$ cat src/rtl/phased_burst_gen_if.sv
// phased_burst_gen_if: configuration handshake, abort and transducer drive
// bundle between the command decoder (master) and the burst generator (slave).
interface phased_burst_gen_if #(
  parameter int N_CH    = 4,
  parameter int DLY_W   = 16,
  parameter int BURST_W = 8
) ();
  logic               cfg_valid;
  logic               cfg_ready;
  logic [DLY_W-1:0]   cfg_delay;
  logic               cfg_dir;
  logic [BURST_W-1:0] cfg_burst;
  logic               stop;
  logic [N_CH-1:0]    tx;
  logic               busy;
  logic               done;
  logic               cfg_err;

  modport master (
    output cfg_valid, cfg_delay, cfg_dir, cfg_burst, stop,
    input  cfg_ready, tx, busy, done, cfg_err
  );

  modport slave (
    input  cfg_valid, cfg_delay, cfg_dir, cfg_burst, stop,
    output cfg_ready, tx, busy, done, cfg_err
  );
endinterface

$ cat src/rtl/phased_burst_gen.sv
// phased_burst_gen: drives N_CH transducer channels with phase-stepped square
// waves. A new configuration is expanded into per-channel offsets one channel
// per cycle into a shadow set, which goes live only on a period boundary.
module phased_burst_gen #(
  parameter int N_CH      = 4,
  parameter int PERIOD    = 10000,
  parameter int HIGH_TIME = 5000,
  parameter int DLY_W     = 16,
  parameter int BURST_W   = 8
) (
  input  logic              clk,
  input  logic              reset,
  phased_burst_gen_if.slave bus
);
  localparam int CNT_W = $clog2(PERIOD);
  localparam int IDX_W = $clog2(N_CH);

  localparam logic [CNT_W:0]   PERIOD_X  = (CNT_W+1)'(PERIOD);
  localparam logic [CNT_W:0]   HIGH_X    = (CNT_W+1)'(HIGH_TIME);
  localparam logic [CNT_W-1:0] LAST_PCNT = CNT_W'(PERIOD - 1);
  localparam logic [IDX_W-1:0] LAST_IDX  = IDX_W'(N_CH - 1);

  localparam logic [0:0] ST_IDLE = 1'b0;
  localparam logic [0:0] ST_RUN  = 1'b1;

  // Operating state and period timing
  logic [0:0]         state_q, state_d;
  logic [CNT_W-1:0]   pcnt_q, pcnt_d;
  logic [BURST_W-1:0] pdone_q, pdone_d;

  // Live settings
  logic [CNT_W-1:0]   off_q [N_CH];
  logic [CNT_W-1:0]   off_d [N_CH];
  logic               dir_q, dir_d;
  logic [BURST_W-1:0] burst_q, burst_d;

  // Pending settings and shadow offsets
  logic [CNT_W-1:0]   pend_delay_q, pend_delay_d;
  logic               pend_dir_q, pend_dir_d;
  logic [BURST_W-1:0] pend_burst_q, pend_burst_d;
  logic [CNT_W-1:0]   sh_off_q [N_CH];
  logic [CNT_W-1:0]   sh_off_d [N_CH];
  logic               calc_busy_q, calc_busy_d;
  logic [IDX_W-1:0]   calc_idx_q, calc_idx_d;
  logic [CNT_W-1:0]   calc_acc_q, calc_acc_d;
  logic               shadow_rdy_q, shadow_rdy_d;

  // Registered outputs
  logic [N_CH-1:0]    tx_q, tx_d;
  logic               done_q, done_d;
  logic               cfg_err_q, cfg_err_d;
  logic               cfg_ready_q, cfg_ready_d;

  // Helpers
  logic               accept_s;
  logic               bad_delay_s;
  logic               wrap_s;
  logic [BURST_W-1:0] cnt_inc_s;
  logic [CNT_W:0]     sum_s;
  logic [CNT_W-1:0]   next_acc_s;
  logic [N_CH-1:0]    tx_calc_s;
  logic [CNT_W:0]     phase_s [N_CH];

  assign accept_s    = bus.cfg_valid & cfg_ready_q & ~bus.stop;
  assign bad_delay_s = (32'(bus.cfg_delay) >= 32'(PERIOD));
  assign wrap_s      = (state_q == ST_RUN) && (pcnt_q == LAST_PCNT);
  assign cnt_inc_s   = pdone_q + BURST_W'(1);

  // Next offset in the chain: one add, one conditional subtract of PERIOD.
  always_comb begin
    sum_s = {1'b0, calc_acc_q} + {1'b0, pend_delay_q};
    if (sum_s >= PERIOD_X) begin
      next_acc_s = CNT_W'(sum_s - PERIOD_X);
    end else begin
      next_acc_s = sum_s[CNT_W-1:0];
    end
  end

  // Per-channel phase within the period; dir=1 mirrors the offset order.
  always_comb begin
    for (int k = 0; k < N_CH; k++) begin
      if (dir_q) begin
        phase_s[k] = {1'b0, pcnt_q} - {1'b0, off_q[N_CH-1-k]};
      end else begin
        phase_s[k] = {1'b0, pcnt_q} - {1'b0, off_q[k]};
      end
      if (phase_s[k][CNT_W]) begin
        phase_s[k] = phase_s[k] + PERIOD_X;
      end else begin
        phase_s[k] = phase_s[k];
      end
      tx_calc_s[k] = (phase_s[k] < HIGH_X);
    end
  end

  // Next-state logic: calc engine, config acceptance, run/idle control, abort.
  always_comb begin
    state_d      = state_q;
    pcnt_d       = pcnt_q;
    pdone_d      = pdone_q;
    off_d        = off_q;
    dir_d        = dir_q;
    burst_d      = burst_q;
    pend_delay_d = pend_delay_q;
    pend_dir_d   = pend_dir_q;
    pend_burst_d = pend_burst_q;
    sh_off_d     = sh_off_q;
    calc_busy_d  = calc_busy_q;
    calc_idx_d   = calc_idx_q;
    calc_acc_d   = calc_acc_q;
    shadow_rdy_d = shadow_rdy_q;
    tx_d         = {N_CH{1'b0}};
    done_d       = 1'b0;
    cfg_err_d    = 1'b0;

    // Offset expansion, one channel per cycle
    if (calc_busy_q) begin
      sh_off_d[calc_idx_q] = calc_acc_q;
      calc_acc_d           = next_acc_s;
      calc_idx_d           = calc_idx_q + IDX_W'(1);
      if (calc_idx_q == LAST_IDX) begin
        calc_busy_d  = 1'b0;
        shadow_rdy_d = 1'b1;
      end else begin
        calc_busy_d  = 1'b1;
      end
    end else begin
      calc_busy_d = 1'b0;
    end

    // A bad delay completes the handshake but leaves every setting untouched
    if (accept_s) begin
      if (bad_delay_s) begin
        cfg_err_d = 1'b1;
      end else begin
        pend_delay_d = CNT_W'(bus.cfg_delay);
        pend_dir_d   = bus.cfg_dir;
        pend_burst_d = bus.cfg_burst;
        calc_busy_d  = 1'b1;
        calc_idx_d   = {IDX_W{1'b0}};
        calc_acc_d   = {CNT_W{1'b0}};
      end
    end else begin
      cfg_err_d = 1'b0;
    end

    case (state_q)
      ST_IDLE: begin
        pcnt_d = {CNT_W{1'b0}};
        if (shadow_rdy_q) begin
          state_d      = ST_RUN;
          off_d        = sh_off_q;
          dir_d        = pend_dir_q;
          burst_d      = pend_burst_q;
          pdone_d      = {BURST_W{1'b0}};
          shadow_rdy_d = 1'b0;
        end else begin
          state_d = ST_IDLE;
        end
      end
      ST_RUN: begin
        tx_d = tx_calc_s;
        if (wrap_s) begin
          pcnt_d = {CNT_W{1'b0}};
          if ((burst_q != {BURST_W{1'b0}}) && (cnt_inc_s == burst_q)) begin
            // Burst end wins over a waiting swap; the waiting set is dropped
            state_d      = ST_IDLE;
            done_d       = 1'b1;
            tx_d         = {N_CH{1'b0}};
            pdone_d      = {BURST_W{1'b0}};
            shadow_rdy_d = shadow_rdy_q ? 1'b0 : shadow_rdy_d;
          end else if (shadow_rdy_q) begin
            off_d        = sh_off_q;
            dir_d        = pend_dir_q;
            burst_d      = pend_burst_q;
            pdone_d      = {BURST_W{1'b0}};
            shadow_rdy_d = 1'b0;
          end else begin
            pdone_d = cnt_inc_s;
          end
        end else begin
          pcnt_d = pcnt_q + CNT_W'(1);
        end
      end
      default: begin
        state_d = ST_IDLE;
        pcnt_d  = {CNT_W{1'b0}};
      end
    endcase

    // Abort: back to idle, abandon any calc or waiting set, no done
    if (bus.stop) begin
      state_d      = ST_IDLE;
      pcnt_d       = {CNT_W{1'b0}};
      pdone_d      = {BURST_W{1'b0}};
      tx_d         = {N_CH{1'b0}};
      done_d       = 1'b0;
      calc_busy_d  = 1'b0;
      shadow_rdy_d = 1'b0;
    end else begin
      state_d = state_d;
    end

    cfg_ready_d = ~(calc_busy_d | shadow_rdy_d);
  end

  // State and output registers with asynchronous clear
  always_ff @(posedge clk or posedge reset) begin
    if (reset) begin
      state_q      <= ST_IDLE;
      pcnt_q       <= {CNT_W{1'b0}};
      pdone_q      <= {BURST_W{1'b0}};
      dir_q        <= 1'b0;
      burst_q      <= {BURST_W{1'b0}};
      pend_delay_q <= {CNT_W{1'b0}};
      pend_dir_q   <= 1'b0;
      pend_burst_q <= {BURST_W{1'b0}};
      calc_busy_q  <= 1'b0;
      calc_idx_q   <= {IDX_W{1'b0}};
      calc_acc_q   <= {CNT_W{1'b0}};
      shadow_rdy_q <= 1'b0;
      tx_q         <= {N_CH{1'b0}};
      done_q       <= 1'b0;
      cfg_err_q    <= 1'b0;
      cfg_ready_q  <= 1'b0;
      for (int k = 0; k < N_CH; k++) begin
        off_q[k]    <= {CNT_W{1'b0}};
        sh_off_q[k] <= {CNT_W{1'b0}};
      end
    end else begin
      state_q      <= state_d;
      pcnt_q       <= pcnt_d;
      pdone_q      <= pdone_d;
      dir_q        <= dir_d;
      burst_q      <= burst_d;
      pend_delay_q <= pend_delay_d;
      pend_dir_q   <= pend_dir_d;
      pend_burst_q <= pend_burst_d;
      calc_busy_q  <= calc_busy_d;
      calc_idx_q   <= calc_idx_d;
      calc_acc_q   <= calc_acc_d;
      shadow_rdy_q <= shadow_rdy_d;
      tx_q         <= tx_d;
      done_q       <= done_d;
      cfg_err_q    <= cfg_err_d;
      cfg_ready_q  <= cfg_ready_d;
      off_q        <= off_d;
      sh_off_q     <= sh_off_d;
    end
  end

  assign bus.tx        = tx_q;
  assign bus.busy      = (state_q == ST_RUN);
  assign bus.done      = done_q;
  assign bus.cfg_err   = cfg_err_q;
  assign bus.cfg_ready = cfg_ready_q;

endmodule
$ cat src/flat_wrapper.sv
// flat-port wrapper written by rule: the top's interface ports become plain ports
module phased_burst_gen_flat 
#(
  parameter int N_CH      = 4,
  parameter int PERIOD    = 10000,
  parameter int HIGH_TIME = 5000,
  parameter int DLY_W     = 16,
  parameter int BURST_W   = 8
)
  (clk, reset, bus_cfg_valid, bus_cfg_delay, bus_cfg_dir, bus_cfg_burst, bus_stop, bus_cfg_ready, bus_tx, bus_busy, bus_done, bus_cfg_err);
  phased_burst_gen_if #(.N_CH(N_CH), .DLY_W(DLY_W), .BURST_W(BURST_W)) bus_i ();
  input  logic clk;
  input  logic reset;
  input wire logic [$bits(bus_i.cfg_valid)-1:0] bus_cfg_valid;
  input wire logic [$bits(bus_i.cfg_delay)-1:0] bus_cfg_delay;
  input wire logic [$bits(bus_i.cfg_dir)-1:0] bus_cfg_dir;
  input wire logic [$bits(bus_i.cfg_burst)-1:0] bus_cfg_burst;
  input wire logic [$bits(bus_i.stop)-1:0] bus_stop;
  output wire logic [$bits(bus_i.cfg_ready)-1:0] bus_cfg_ready;
  output wire logic [$bits(bus_i.tx)-1:0] bus_tx;
  output wire logic [$bits(bus_i.busy)-1:0] bus_busy;
  output wire logic [$bits(bus_i.done)-1:0] bus_done;
  output wire logic [$bits(bus_i.cfg_err)-1:0] bus_cfg_err;
  assign bus_i.cfg_valid = bus_cfg_valid;
  assign bus_i.cfg_delay = bus_cfg_delay;
  assign bus_i.cfg_dir = bus_cfg_dir;
  assign bus_i.cfg_burst = bus_cfg_burst;
  assign bus_i.stop = bus_stop;
  assign bus_cfg_ready = bus_i.cfg_ready;
  assign bus_tx = bus_i.tx;
  assign bus_busy = bus_i.busy;
  assign bus_done = bus_i.done;
  assign bus_cfg_err = bus_i.cfg_err;
  phased_burst_gen #(.N_CH(N_CH), .PERIOD(PERIOD), .HIGH_TIME(HIGH_TIME), .DLY_W(DLY_W), .BURST_W(BURST_W)) u_core (.clk(clk), .reset(reset), .bus(bus_i));
endmodule
$ cat config.mk
export PLATFORM = asap7
export DESIGN_NAME = phased_burst_gen_flat
export DESIGN_NICKNAME = d
export VERILOG_FILES = /design/src/rtl/phased_burst_gen_if.sv /design/src/rtl/phased_burst_gen.sv /design/src/flat_wrapper.sv
export SDC_FILE = /design/constraint.sdc
export NUM_CORES = 1
export LEC_CHECK = 0
export ABC_AREA = 1
export BUFFER_PORTS_ARGS = -buffer_cell BUFx2_ASAP7_75t_R
export CAP_MARGIN = 20
export CORE_MARGIN = 1.2
export CORE_UTILIZATION = 60
export CORNER = BC
export CTS_CLUSTER_SIZE = 24
export DETAILED_ROUTE_END_ITERATION = 10
export GPL_TIMING_DRIVEN = 0
export PLACE_DENSITY = 0.91
export SETUP_SLACK_MARGIN = 5.0
export SYNTH_ARGS = -nofsm -noshare
export SYNTH_HDL_FRONTEND = slang
export SYNTH_SLANG_ARGS = --single-unit
$ cat constraint.sdc
# times in ps, capacitances in fF
create_clock -name clk -period 1110 [get_ports clk]
set_input_delay 55.5 -clock clk [delete_from_list [all_inputs] [get_ports clk]]
set_output_delay 55.5 -clock clk [all_outputs]
set_load 3 [all_outputs]
; ---- Word level (Yosys, flattened, before mapping)
; Index checks and enable logic that the tools add are counted.
[op_classes]
bitwise = 8
n_lt_le_gt_ge = 8
reduce_logical = 7
n_mux = 65
n_addsub = 13
n_eq_ne = 7
[ops]
columns = operator, n
row1 = $mux 56, 3
row2 = $mux 15, 8
row3 = $pmux 56 s2, 1
row4 = $mux 14, 7
row5 = $mux 8, 8
row6 = $add 15x14->15 const B, 4
row7 = $lt 15x13->1 const B, 4
row8 = $sub 14x14->15, 4
row9 = $bwmux 56, 1
row10 = $pmux 8 s2, 2
row11 = $demux 14 s2, 1
row12 = $pmux 14 s2, 1
row13 = $mux 1, 23
row14 = $ge 16x14->1 const B, 1
row15 = $mux 4, 4
row16 = $add 14x14->15, 1
row17 = $ge 15x14->1 const B, 1
row18 = $add 14x1->14 const B, 1
row19 = $eq 14x14->1 const B, 1
row20 = $sub 14x14->14 const B, 1
row21 = $add 8x1->8 const B, 1
row22 = $eq 8x8->1, 1
row23 = $reduce_bool 8->1, 1
row24 = $mux 2, 3
row25 = 14 further kinds, 25
[word_totals]
elab_cells = 132
register_bits = 192
in_bits = 29

; ---- Depth between registers and ports, before layout
; Gate-level depths: netlist of the first run.
[logic_depth]
word_depth = 9
ltp_mapped = 18

; ---- Worst setup path before layout of the first run
; No wires, ideal clock.
[synth_path]
path_type = register to register
from = register u_core.pcnt_q[11]
to = register u_core.tx_q[0] (netlist: u_core.bus.tx[0])
t_required_ps = 1095.0
period_less_slack_ps = 310.6
stages_incl_launch_ff = 17
slack_ps = 799.4
arrival_ps = 295.6
path_cell_list = DFFASRHQNx1 -> INVx4 -> NAND2x1 -> NAND2x2 -> NOR2x2 -> NAND2x2 -> INVx1 -> AOI21x1 -> OAI21x1 -> NAND2x1 -> OAI21x1 -> AOI21x1 -> NAND2x2 -> XOR2x2 -> AOI21x1 -> NAND2x1 -> AOI21x1
[synth_between]
elab_chain_len = 9
word_cells_on_any_way = 12
cone_classes = 3 x add/sub / 1 x order compare / 1 x eq/ne / 6 x mux / 1 x reduce/logical
[synth_rtl]
columns = element, line_no
row1 = start: declaration, phased_burst_gen.sv:28  ; logic [CNT_W-1:0] pcnt_q, pcnt_d;
row2 = start signal: assignment, phased_burst_gen.sv:211  ; pcnt_q <= {CNT_W{1'b0}};
row3 = start signal: assignment, phased_burst_gen.sv:232  ; pcnt_q <= pcnt_d;
row4 = $sub 14x14->15 (on tied branches), "phased_burst_gen.sv:85, phased_burst_gen.sv:83"
row5 = $mux 15, phased_burst_gen.sv:82  ; if (dir_q) begin
row6 = $add 15x14->15, phased_burst_gen.sv:88  ; phase_s[k] = phase_s[k] + PERIOD_X;
row7 = $mux 15, phased_burst_gen.sv:87  ; if (phase_s[k][CNT_W]) begin
row8 = $lt 15x13->1, phased_burst_gen.sv:92  ; tx_calc_s[k] = (phase_s[k] < HIGH_X);
row9 = $mux 4, phased_burst_gen.sv:165  ; if ((burst_q != {BURST_W{1'b0}}) && (cnt_inc_s == burst_q)) begin
row10 = $mux 4 (*), phased_burst_gen.sv:163  ; if (wrap_s) begin
row11 = $mux 4 (*), phased_burst_gen.sv:147  ; case (state_q)
row12 = $mux 4 (*), phased_burst_gen.sv:192  ; if (bus.stop) begin
row13 = via u_core.tx_d[0], phased_burst_gen.sv:49  ; logic [N_CH-1:0] tx_q, tx_d;
row14 = end signal: assignment, phased_burst_gen.sv:222  ; tx_q <= {N_CH{1'b0}};
row15 = end signal: assignment, phased_burst_gen.sv:243  ; tx_q <= tx_d;
row16 = end: declaration, phased_burst_gen.sv:49
; Mark *: on every way through the listed nets, which the timed path passes. The rest lies on a longest branch.
; A chain may end at the register's enable or synchronous reset.

; ---- Final worst setup path of the first run
; Same ends and word-level chain as after synthesis.

==> out/qor.csv, run 1 <==
metric;value;unit
H-Tree Depth;4;
fraction of layout cells with a size suffix above 1;18.07;%
grt ovf;0;
setup_tns;0;ps
port bufs;36;
vias in the first global route;17070;
Max Fanout on Critical Path;10;
M2 WL;1718;µm
Top FF cell, synth;DFFASRHQNx1;
Synth Register Bits;192;
async set or reset register ratio after synthesis;100.0;%
post-DP HPWL;4474;µm
Hold Path Class;input pin to flip-flop;
sequential share of the synthesized area;28.76;%
register area;72.78;µm²
unrepaired setup endpoints after global routing;false;
Syn-to-layout area delta;9.842;%
wire length per cell;2.178;µm
Resized Gates After CTS;0;
# diodes;0;
largest net degree at the start of global routing;52;
Mapped Avg Cell Area;0.1219;µm²
Final Skew;8.827;ps
min Tclk post-route;348.5;ps
worst hold path depth;3;
most frequent cells in the layout;320 x NOR2x1, 289 x NAND2x1, 278 x INVx1, 197 x AOI21x1;
core region area;414.4;µm²
register share of total power;15.3;%
Switching Fraction;54.61;%
first-pass iteration count of the detailed router;4;
crit path DAT;404;ps
status;completed;
total wire length;5450;µm
Clk pwr share;7.9;%
capturing point of the worst reg2reg path;u_core.bus.tx[0];
Worst Reg2Reg Path Length in Cells;16;
startpoint types;flip-flop;
drt drc;0;
Synth Cell Area;253.0;µm²
Post-CTS Setup Bufs;0;
first-pass GRT wire length;8620;µm
Fill cells;1873;
setup ws final;761.5;ps
gpl congestion;0.6413;
Hold EP;u_core.pend_delay_q[2];
Core Rows;75;
Final period util;31.40;%
Longest Clk Path Bufs;2;
clock sinks;192;
nets@finish;2369;
Slew @ Worst Pin;124.7;ps
Setup WS pre-CTS;764.3;ps
Rel. slew slack;61.03;%
leakage power;0.1581;µW
Final ANT Viol Nets;0;
PwrDens;10240;mW/mm²
Max Cap Violations;0;
Clock Pin Slew Worst Setup and Hold Paths;20;ps
I/O Pins;37;
total CTS buffers;17;
Multi-input gate area;160.6;µm²
die footprint;526.0;µm²
via count;18520;
TritonCTS clock tree;done;
internal power;1292;µW
Iter 0 DRT Violations;307;
Die H;22.94;µm
Initial Utilization;61.06;%
final hold violations;0;
DR WL M3;3007;µm
Chip Width;22.94;µm
Max Fclk;2869;MHz
Clk Latency, worst-skew pair;69;ps
Sw Pwr;1555;µW
Critical R2R Launch;u_core.pcnt_q[11];
Gate Count Post-Synth;2076;
GRT Total Usage;12.54;%
Max VDD drop;6.136;mV
commonest non-fill, non-tap cell in the layout;NOR2x1;
hold_sp;bus_cfg_delay[2];
Required @ worst endpoint;1166;ps
M4 routed WL;585;µm
Cell variety after synth;40;
fin. max-slew vios;0;
Comb power frac;76.8;%
FF-to-FF setup slack;761;ps
yosys warns;1;
Crit Path Class;flip-flop to flip-flop;
critical path endpoint category;flip-flop;
Setup-failing EPs final;0;
routed vias/inst;7.402;
root buffer cell;BUFx4;
-- Yosys cell counts (13+ instances only) --
cell	count	area [µm²]
AND2x2	47	4.112
AND3x1	30	2.624
AO21x1	152	13.30
AOI21x1	197	22.98
BUFx2	40	2.916
BUFx3	13	1.137
DFFASRHQNx1	192	72.78
INVx1	279	12.20
NAND2x1	289	25.28
NAND3x1	36	5.774
NOR2x1	320	27.99
NOR3x1	21	3.368
OA21x2	66	6.736
OAI21x1	187	21.81
XNOR2x2	41	6.576
XOR2x2	75	12.03
-- cell families after synthesis --
group,count (synthesis),share of synthesized area [%]
simple gates,769,28.58
compound gates,618,26.50
buf+inv,364,7.756
flops,192,28.76
xor+xnor,126,8.044
fa+ha+maj,6,0.3400
other cells,1,0.01729
-- through the flow --
| step | instance area [µm²] | cells | total power [µW] | hold WS [ps] | util, % |
|---|---|---|---|---|---|
| 2_1_floorplan | 261.4 | 2267 | 2413 | 37.87 | - |
| 3_3_place_gp | 268.4 | 2453 | 2566 | 39.10 | 64.76 |
| 3_5_place_dp | 269.4 | 2456 | 2612 | 39.38 | 65.00 |
| 4_1_cts | 277.9 | 2501 | 2836 | 1.048 | 67.05 |
| 5_1_grt | 277.9 | 2502 | 2947 | 6.834 | 67.06 |
| 6_report | 277.9 | 2502 | 2847 | 7.784 | 67.06 |
-- worst max path at each step --
stage / start / to / cells after the start
5_1_grt: u_core.pcnt_q[11] / u_core.bus.tx[0] / 16
4_1_cts: u_core.pcnt_q[11] / u_core.bus.tx[0] / 16
3_3_place_gp: reset / u_core.off_q[16] / 2
6_report: u_core.pcnt_q[11] / u_core.bus.tx[0] / 16
2_1_floorplan: reset / u_core.burst_q[0] / 1
3_5_place_dp: u_core.pcnt_q[11] / u_core.bus.tx[0] / 16
-- power by group through the flow --
stage | Sequential, µW | Combinational, µW | Clock, µW
finish | 435 | 2190 | 225
global route | 440 | 2270 | 233
CTS | 434 | 2180 | 225
detailed placement | 438 | 2170 | 0
global placement | 439 | 2130 | 0
floorplan | 427 | 1990 | 0
-- final cells by class --
class / count / share of cell area (%)
plain buffers: 68 / 2.256
clock inverters: 13 / 1.374
repair buffers: 53 / 1.658
multi-input cells: 1519 / 57.78
well taps: 150 / 1.574
clock buffers: 19 / 1.338
inverters: 296 / 4.816
tie cells: 192 / 3.022
flip-flops and latches: 192 / 26.19
-- worst max-delay path: stages (launching register included) --
cell         delay (ps)
DFFASRHQNx1          66
INVx4                24
NAND2x1              19
NAND2x2              23
NOR2x2               16
NAND2x2              14
INVx1                14
AOI21x1              13
OAI21x1              15
NAND2x1              13
OAI21x1              27
AOI21x1              28
NAND2x2              11
XOR2x2               22
AOI21x1              10
NAND2x1               8
AOI21x1               9
-- routing by layer --
layer | track usage, % | up-vias | part of all wire, %
M3 | 28.61 | 1270 | 55
M6 | 0 | 0 | 0
M7 | 0 | - | 0
M4 | 1.848 | 127 | 11
M2 | 27.53 | 10180 | 32
M5 | 2.403 | 2 | 2.5
M1 | - | 6939 | -
-- state kept, by name (all words and copies together), names as in the netlist --
register and count:
u_core.off_q 56, u_core.pend_delay_q 14, u_core.bus.tx 4, u_core.pcnt_q 14
u_core.calc_acc_q 14, u_core.calc_busy_q 1, u_core.dir_q 1, u_core.pdone_q 8
u_core.pend_burst_q 8, u_core.sh_off_q 56, u_core.bus.cfg_err 1, u_core.calc_idx_q 2
u_core.bus.cfg_ready 1, u_core.bus.busy 1, u_core.shadow_rdy_q 1, u_core.bus.done 1
u_core.pend_dir_q 1, u_core.burst_q 8
-- repair_timing --
item                                    in CTS  in global routing
endpoints found under the setup margin       0                  0
endpoints found under the hold margin       13                  1
hold buffers                                13                  1
Note: power is estimated with default switching activity, not from simulation.
==> run 2: changes to the inputs <==
--- a/config.mk
+++ b/config.mk
@@ -9,12 +9,12 @@
 export BUFFER_PORTS_ARGS = -buffer_cell BUFx2_ASAP7_75t_R
 export CAP_MARGIN = 20
 export CORE_MARGIN = 1.2
-export CORE_UTILIZATION = 60
+export CORE_UTILIZATION = 58
 export CORNER = BC
 export CTS_CLUSTER_SIZE = 24
 export DETAILED_ROUTE_END_ITERATION = 10
 export GPL_TIMING_DRIVEN = 0
-export PLACE_DENSITY = 0.91
+export PLACE_DENSITY = 0.92
 export SETUP_SLACK_MARGIN = 5.0
 export SYNTH_ARGS = -nofsm -noshare
 export SYNTH_HDL_FRONTEND = slang
==> constraint.sdc (replaced) <==
# times in ps, capacitances in fF
create_clock -name clk -period 310 [get_ports clk]
set_input_delay 15.5 -clock clk [delete_from_list [all_inputs] [get_ports clk]]
set_output_delay 15.5 -clock clk [all_outputs]
set_load 3 [all_outputs]
==> out/qor.csv, run 2 (synthesis results as in run 1) <==
metric;value;unit;change
TritonCTS clock tree;done;;
GRT Total Usage;13.73;%;+1.2 points
Design Area, Final;304.0;µm²;+9.4%
Final ANT Viol Nets;0;;unchanged
status;complete, but fails checks;;
Sw Pwr;6132;µW;+290%
M4 routed WL;924;µm;+58%
internal power;5414;µW;+320%
commonest non-fill, non-tap cell in the layout;NOR2x1;;
Clock Pin Slew Worst Setup and Hold Paths;17;ps;-2 ps
Clk Latency, worst-skew pair;68;ps;about the same
grt ovf;0;;unchanged
clock sinks;192;;unchanged
Syn-to-layout area delta;20.14;%;
nets@finish;2621;;+11%
Required @ worst endpoint;363;ps;-802 ps
Switching Fraction;53.11;%;-1.5 points
fraction of layout cells with a size suffix above 1;28.53;%;+10 points
H-Tree Depth;4;;unchanged
crit path DAT;378;ps;-26 ps
routed vias/inst;7.586;;+2.5%
Rel. slew slack;58.89;%;-2.1 points
gpl congestion;0.6191;;-3.5%
Longest Clk Path Bufs;2;;unchanged
min Tclk post-route;325.1;ps;-23.39 ps
# diodes;0;;unchanged
setup ws final;-15.13;ps;-776.6 ps
Final period util;104.9;%;+73 points
via count;20910;;+13%
die footprint;542.3;µm²;+3.1%
first-pass GRT wire length;9521;µm;+10%
Die H;23.29;µm;+1.5%
I/O Pins;37;;unchanged
Top Registers;u_core.off_q: 56 flops, u_core.sh_off_q: 56 flops;;
Final Skew;6.453;ps;-2.375 ps
Layout Cells excl Fill;2756;;+10%
total wire length;6783;µm;+24%
register share of total power;13.6;%;-1.7 points
largest net degree at the start of global routing;80;;+54%
Slew @ Worst Pin;131.5;ps;+6.834 ps
post-DP HPWL;4397;µm;-1.7%
leakage power;0.1867;µW;+18%
startpoint types;flip-flop;;
DR WL M3;3703;µm;+23%
drt drc;0;;unchanged
root buffer cell;BUFx4;;
core region area;427.7;µm²;+3.2%
Max VDD drop;27.98;mV;+360%
failing checks;setup timing;;
Hold Path Class;input pin to asynchronous set/reset pin;;
Initial Utilization;59.16;%;-1.9 points
total CTS buffers;17;;unchanged
Max Fanout on Critical Path;4;;-6
Iter 0 DRT Violations;448;;+46%
port bufs;36;;unchanged
Clk pwr share;7.1;%;-0.8 points
most frequent cells in the layout;304 x NOR2x1, 271 x NAND2x1, 256 x INVx1, 197 x AOI21x1;;
Core Rows;76;;+1.3%
FF-to-FF setup slack;-15;ps;-777 ps
unrepaired setup endpoints after global routing;true;;
placed cell areas;269.4;µm²;about the same
Chip Width;23.29;µm;+1.5%
wire length per cell;2.461;µm;+13%
final hold violations;0;;unchanged
fin. max-slew vios;0;;unchanged
Max Fclk;3076;MHz;+7.2%
post-placement cell count;2457;;+0.041%
M2 WL;1857;µm;+8.1%
PwrDens;37980;mW/mm²;+270%
Crit Path Class;flip-flop to flip-flop;;
critical path endpoint category;flip-flop;;
Comb power frac;79.3;%;+2.5 points
first-pass iteration count of the detailed router;4;;unchanged
vias in the first global route;18410;;+7.9%
Max Cap Violations;0;;unchanged
Setup-failing EPs final;14;;+14
==> run 2: cell count changes in the layout (fill, tap and decap cells not counted), sizes merged <==
cell | before | now
BUF | 140 | 391
CKINVDC | 11 | 12
==> run 2: routing by layer <==
layer  vias to the layer above  global-route usage (%)  share of wire (%)
M3                        1974                   31.47                 55
M6                           2                       0              0.074
M2                       11220                   29.57                 27
M5                           9                   2.712                4.3
M7                           -                       0              0.044
M1                        7435                       -                  -
M4                         264                   2.411                 14
==> run 2: path summary, 6_finish.rpt <==
| check | startpoint | end | cells after the start |
|---|---|---|---|
| worst min register to register | u_core.pdone_q[3] | u_core.pdone_q[3] | 1 |
| max in group asynchronous | reset | u_core.off_q[21] | 6 |
| worst max-delay path | u_core.pcnt_q[4] | u_core.bus.tx[3] | 16 |
| worst min-delay path | reset | u_core.sh_off_q[20] | 6 |
| worst max register to register | u_core.pcnt_q[4] | u_core.bus.tx[3] | 16 |
| min in group clk | bus_cfg_delay[2] | u_core.pend_delay_q[2] | 6 |
==> run 2: repair_timing <==
item                                   CTS  global route
endpoints found under the hold margin   71             1
pin swaps                               52           116
setup buffers                           80            87
hold buffers                            95             1
gates resized for setup                 37            70
setup endpoints to repair               78            78
cloned                                   3             2
==> run 2: power groups by stage <==
stage,registers (µW),clock network [µW],logic (µW)
floorplan,1520,0,7120
detailed placement,1570,0,7780
finish,1570,826,9150
global route,1580,852,9440
CTS,1550,815,8360
global placement,1570,0,7620
==> run 2: cell type report <==
type / instances / area (µm²)
sequential: 192 / 72.78
clock buffer: 18 / 3.543
fill: 1573 / 123.7
tie: 192 / 8.398
buffer: 67 / 7.173
tap: 152 / 4.432
clock inverter: 14 / 4.184
multi-input combinational: 1519 / 163.7
timing repair buffer: 306 / 25.97
inverter: 296 / 13.82
==> run 2: through the flow <==
step	power [µW]	utilization [%]	TNS [ps]	hold WS, ps	setup slack, ps
after detailed placement	9349	62.98	-414.1	30.65	-24.00
after global placement	9185	62.82	-200.3	30.43	-17.45
after global routing	11870	71.08	-206.1	2.443	-21.34
after floorplan	8641	-	0	18.42	4.159
final	11550	71.08	-154.5	2.332	-15.13
after CTS	10720	68.56	-20.61	0.4020	-8.148
==> run 2: worst max-delay path, cell delays in order (launching register included) <==
cell and delay (ps):
DFFASRHQNx1 47, BUFx3 20, BUFx4f 17, XNOR2x2 30
NAND2x1 16, NOR2x1 13, NAND2x1 16, AOI21x1 14
BUFx3 16, OAI21x1 9, NAND2x1 14, NOR3x1 18
NOR3x1 20, NOR2x1 15, XNOR2x2 24, NAND2x1 7
AOI21x1 9
==> run 3: changes to the inputs <==
--- a/config.mk
+++ b/config.mk
@@ -13,8 +13,10 @@
 export CORNER = BC
 export CTS_CLUSTER_SIZE = 24
 export DETAILED_ROUTE_END_ITERATION = 10
+export GPL_ROUTABILITY_DRIVEN = 1
 export GPL_TIMING_DRIVEN = 0
 export PLACE_DENSITY = 0.92
+export RECOVER_POWER = 50
 export SETUP_SLACK_MARGIN = 5.0
 export SYNTH_ARGS = -nofsm -noshare
 export SYNTH_HDL_FRONTEND = slang
==> out/qor.csv, run 3 (synthesis results as in run 1) <==
metric;value;unit;change
nets@finish;2621;;unchanged
Final Skew;6.655;ps;+0.2023 ps
Final period util;104.7;%;-0.16 points
crit path DAT;377;ps;about the same
routed vias/inst;7.557;;-0.38%
grt ovf;0;;unchanged
gpl congestion;0.6191;;unchanged
Crit Path Class;flip-flop to flip-flop;;
status;complete, but fails checks;;
failing checks;setup timing;;
final hold violations;0;;unchanged
clock sinks;192;;unchanged
first-pass iteration count of the detailed router;5;;+1
Max Fanout on Critical Path;5;;+1
GRT Total Usage;13.73;%;unchanged
Slew @ Worst Pin;284.2;ps;+152.7 ps
Die H;23.29;µm;unchanged
Clock Pin Slew Worst Setup and Hold Paths;17;ps;about the same
post-DP HPWL;4397;µm;unchanged
Setup WS pre-CTS;-24.00;ps;unchanged
Syn-to-layout area delta;19.93;%;
setup ws final;-14.64;ps;+0.4978 ps
H-Tree Depth;4;;unchanged
Setup-failing EPs final;14;;unchanged
port bufs;36;;unchanged
vias in the first global route;18410;;unchanged
Critical Path, Cell by Cell;BUFx6f > XOR2x2 > NOR2x2 > AOI21x1 > OAI21x1 > AOI21x1 > XOR2x1 > NOR2x1 > INVx1 > AOI21x1 > AOI21x1 > XOR2x2 > NAND2x1 > AOI21x1;;
I/O Pins;37;;unchanged
delay-heaviest family, CP;compound AO/OA/AOI/OAI gates;;
Top Registers;u_core.off_q: 56 flops, u_core.sh_off_q: 56 flops;;
fraction of layout cells with a size suffix above 1;28.49;%;-0.038 points
Hold Path Class;input pin to flip-flop;;
min Tclk post-route;324.6;ps;-0.4978 ps
Design Area, Final;303.5;µm²;-0.18%
drt drc;0;;unchanged
critical path endpoint category;flip-flop;;
Chip Width;23.29;µm;unchanged
startpoint types;flip-flop;;
unrepaired setup endpoints after global routing;true;;
Rel. slew slack;11.18;%;-48 points
TritonCTS clock tree;done;;
Core Rows;76;;unchanged
Most Frequent Cell on Critical Path;AOI21x1;;
first-pass GRT wire length;9521;µm;unchanged
Worst path max stage delay;51;ps;+3 ps
Longest Clk Path Bufs;2;;unchanged
most frequent cells in the layout;304 x NOR2x1, 271 x NAND2x1, 257 x INVx1, 197 x AOI21x1;;
wire length per cell;2.461;µm;about the same
leakage power;0.1861;µW;-0.33%
placed cell areas;269.4;µm²;unchanged
Buf/Inv on CP;2;;-1
Initial Utilization;59.16;%;unchanged
Iter 0 DRT Violations;399;;-11%
Slowest-stage cell, CP;DFFASRHQNx1;;
Max Cap Violations;0;;unchanged
core region area;427.7;µm²;unchanged
Fill cells;1578;;+0.32%
Required @ worst endpoint;363;ps;about the same
commonest non-fill, non-tap cell in the layout;NOR2x1;;
total CTS buffers;17;;unchanged
# diodes;0;;unchanged
via count;20830;;-0.38%
Final ANT Viol Nets;0;;unchanged
Max Fclk;3080;MHz;+0.15%
die footprint;542.3;µm²;unchanged
total wire length;6782;µm;about the same
Clk Latency, worst-skew pair;69;ps;about the same
root buffer cell;BUFx4;;
largest net degree at the start of global routing;80;;unchanged
Max VDD drop;27.94;mV;-0.11%
PwrDens;38050;mW/mm²;+0.17%
fin. max-slew vios;0;;unchanged
[run 3: changes by cell type in the layout (fill, tap and decap cells not counted)]
| cell | change |
|---|---|
| BUFx16f | -2 |
| BUFx2 | +2 |
| INVx1 | +1 |
| INVx4 | -1 |
[run 3: per-stage QoR]
stage,hold WS (ps),total power (µW),utilization (%),std cells,TNS [ps]
finish,4.536,11550,70.95,2756,-145.1
global placement,30.43,9185,62.82,2455,-200.3
detailed placement,30.65,9349,62.98,2457,-414.1
CTS,0.4020,10720,68.56,2667,-20.61
global route,2.443,11860,70.95,2756,-206.1
floorplan,18.42,8641,-,2267,0
[run 3: report_power, final]
group	internal, µW	switching [µW]
Sequential	1210	359
Combinational	3830	5320
Clock	375	451
[run 3: routing by layer]
layer  vias up  GRT usage (%)  wire length, µm
M3        1989          31.47             3709
M6           2              0                2
M2       11140          29.57             1861
M5           7          2.712              288
M7           -              0                3
M4         252          2.411              917
M1        7435              -                -
[run 3: path summary, 6_finish.rpt]
| path | from | end | slack [ps] | cells past startpoint |
|---|---|---|---|---|
| worst max-delay path | u_core.pcnt_q[5] | u_core.bus.tx[1] | -15 | 14 |
| worst min-delay path | bus_cfg_delay[2] | u_core.pend_delay_q[2] | 5 | 6 |
| worst min register to register | u_core.pdone_q[3] | u_core.pdone_q[3] | 42 | 1 |
| worst max register to register | u_core.pcnt_q[5] | u_core.bus.tx[1] | -15 | 14 |
| max in group asynchronous | reset | u_core.pend_burst_q[6] | 180 | 6 |
| min in group asynchronous | reset | u_core.sh_off_q[16] | 31 | 6 |
[run 3: what timing repair did]
action	4_1_cts	5_1_grt
pin swaps	52	116
gates cloned	3	2
endpoints found under the setup margin	78	78
setup buffers	80	87
hold endpoints to repair	71	1
hold buffers	95	1
gates resized for setup	37	70
[run 3: area by class of cell]
| type | count | area [µm²] | share of cell area, % |
|---|---|---|---|
| buffer | 67 | 7.173 | 2.364 |
| tie | 192 | 8.398 | 2.767 |
| clock inverter | 14 | 4.184 | 1.379 |
| sequential | 192 | 72.78 | 23.98 |
| multi-input combinational | 1519 | 163.7 | 53.94 |
| timing repair buffer | 306 | 25.47 | 8.393 |
| clock buffer | 18 | 3.543 | 1.167 |
| tap | 152 | 4.432 | 1.461 |
| inverter | 296 | 13.78 | 4.540 |
[run 3: worst register-to-register path, stage delays in order, from the launching register on]
cell and delay [ps]:
DFFASRHQNx1 51, BUFx6f 21, XOR2x2 42, NOR2x2 14, AOI21x1 14, OAI21x1 21
AOI21x1 22, XOR2x1 25, NOR2x1 16, INVx1 12, AOI21x1 13, AOI21x1 16
XOR2x2 28, NAND2x1 7, AOI21x1 9
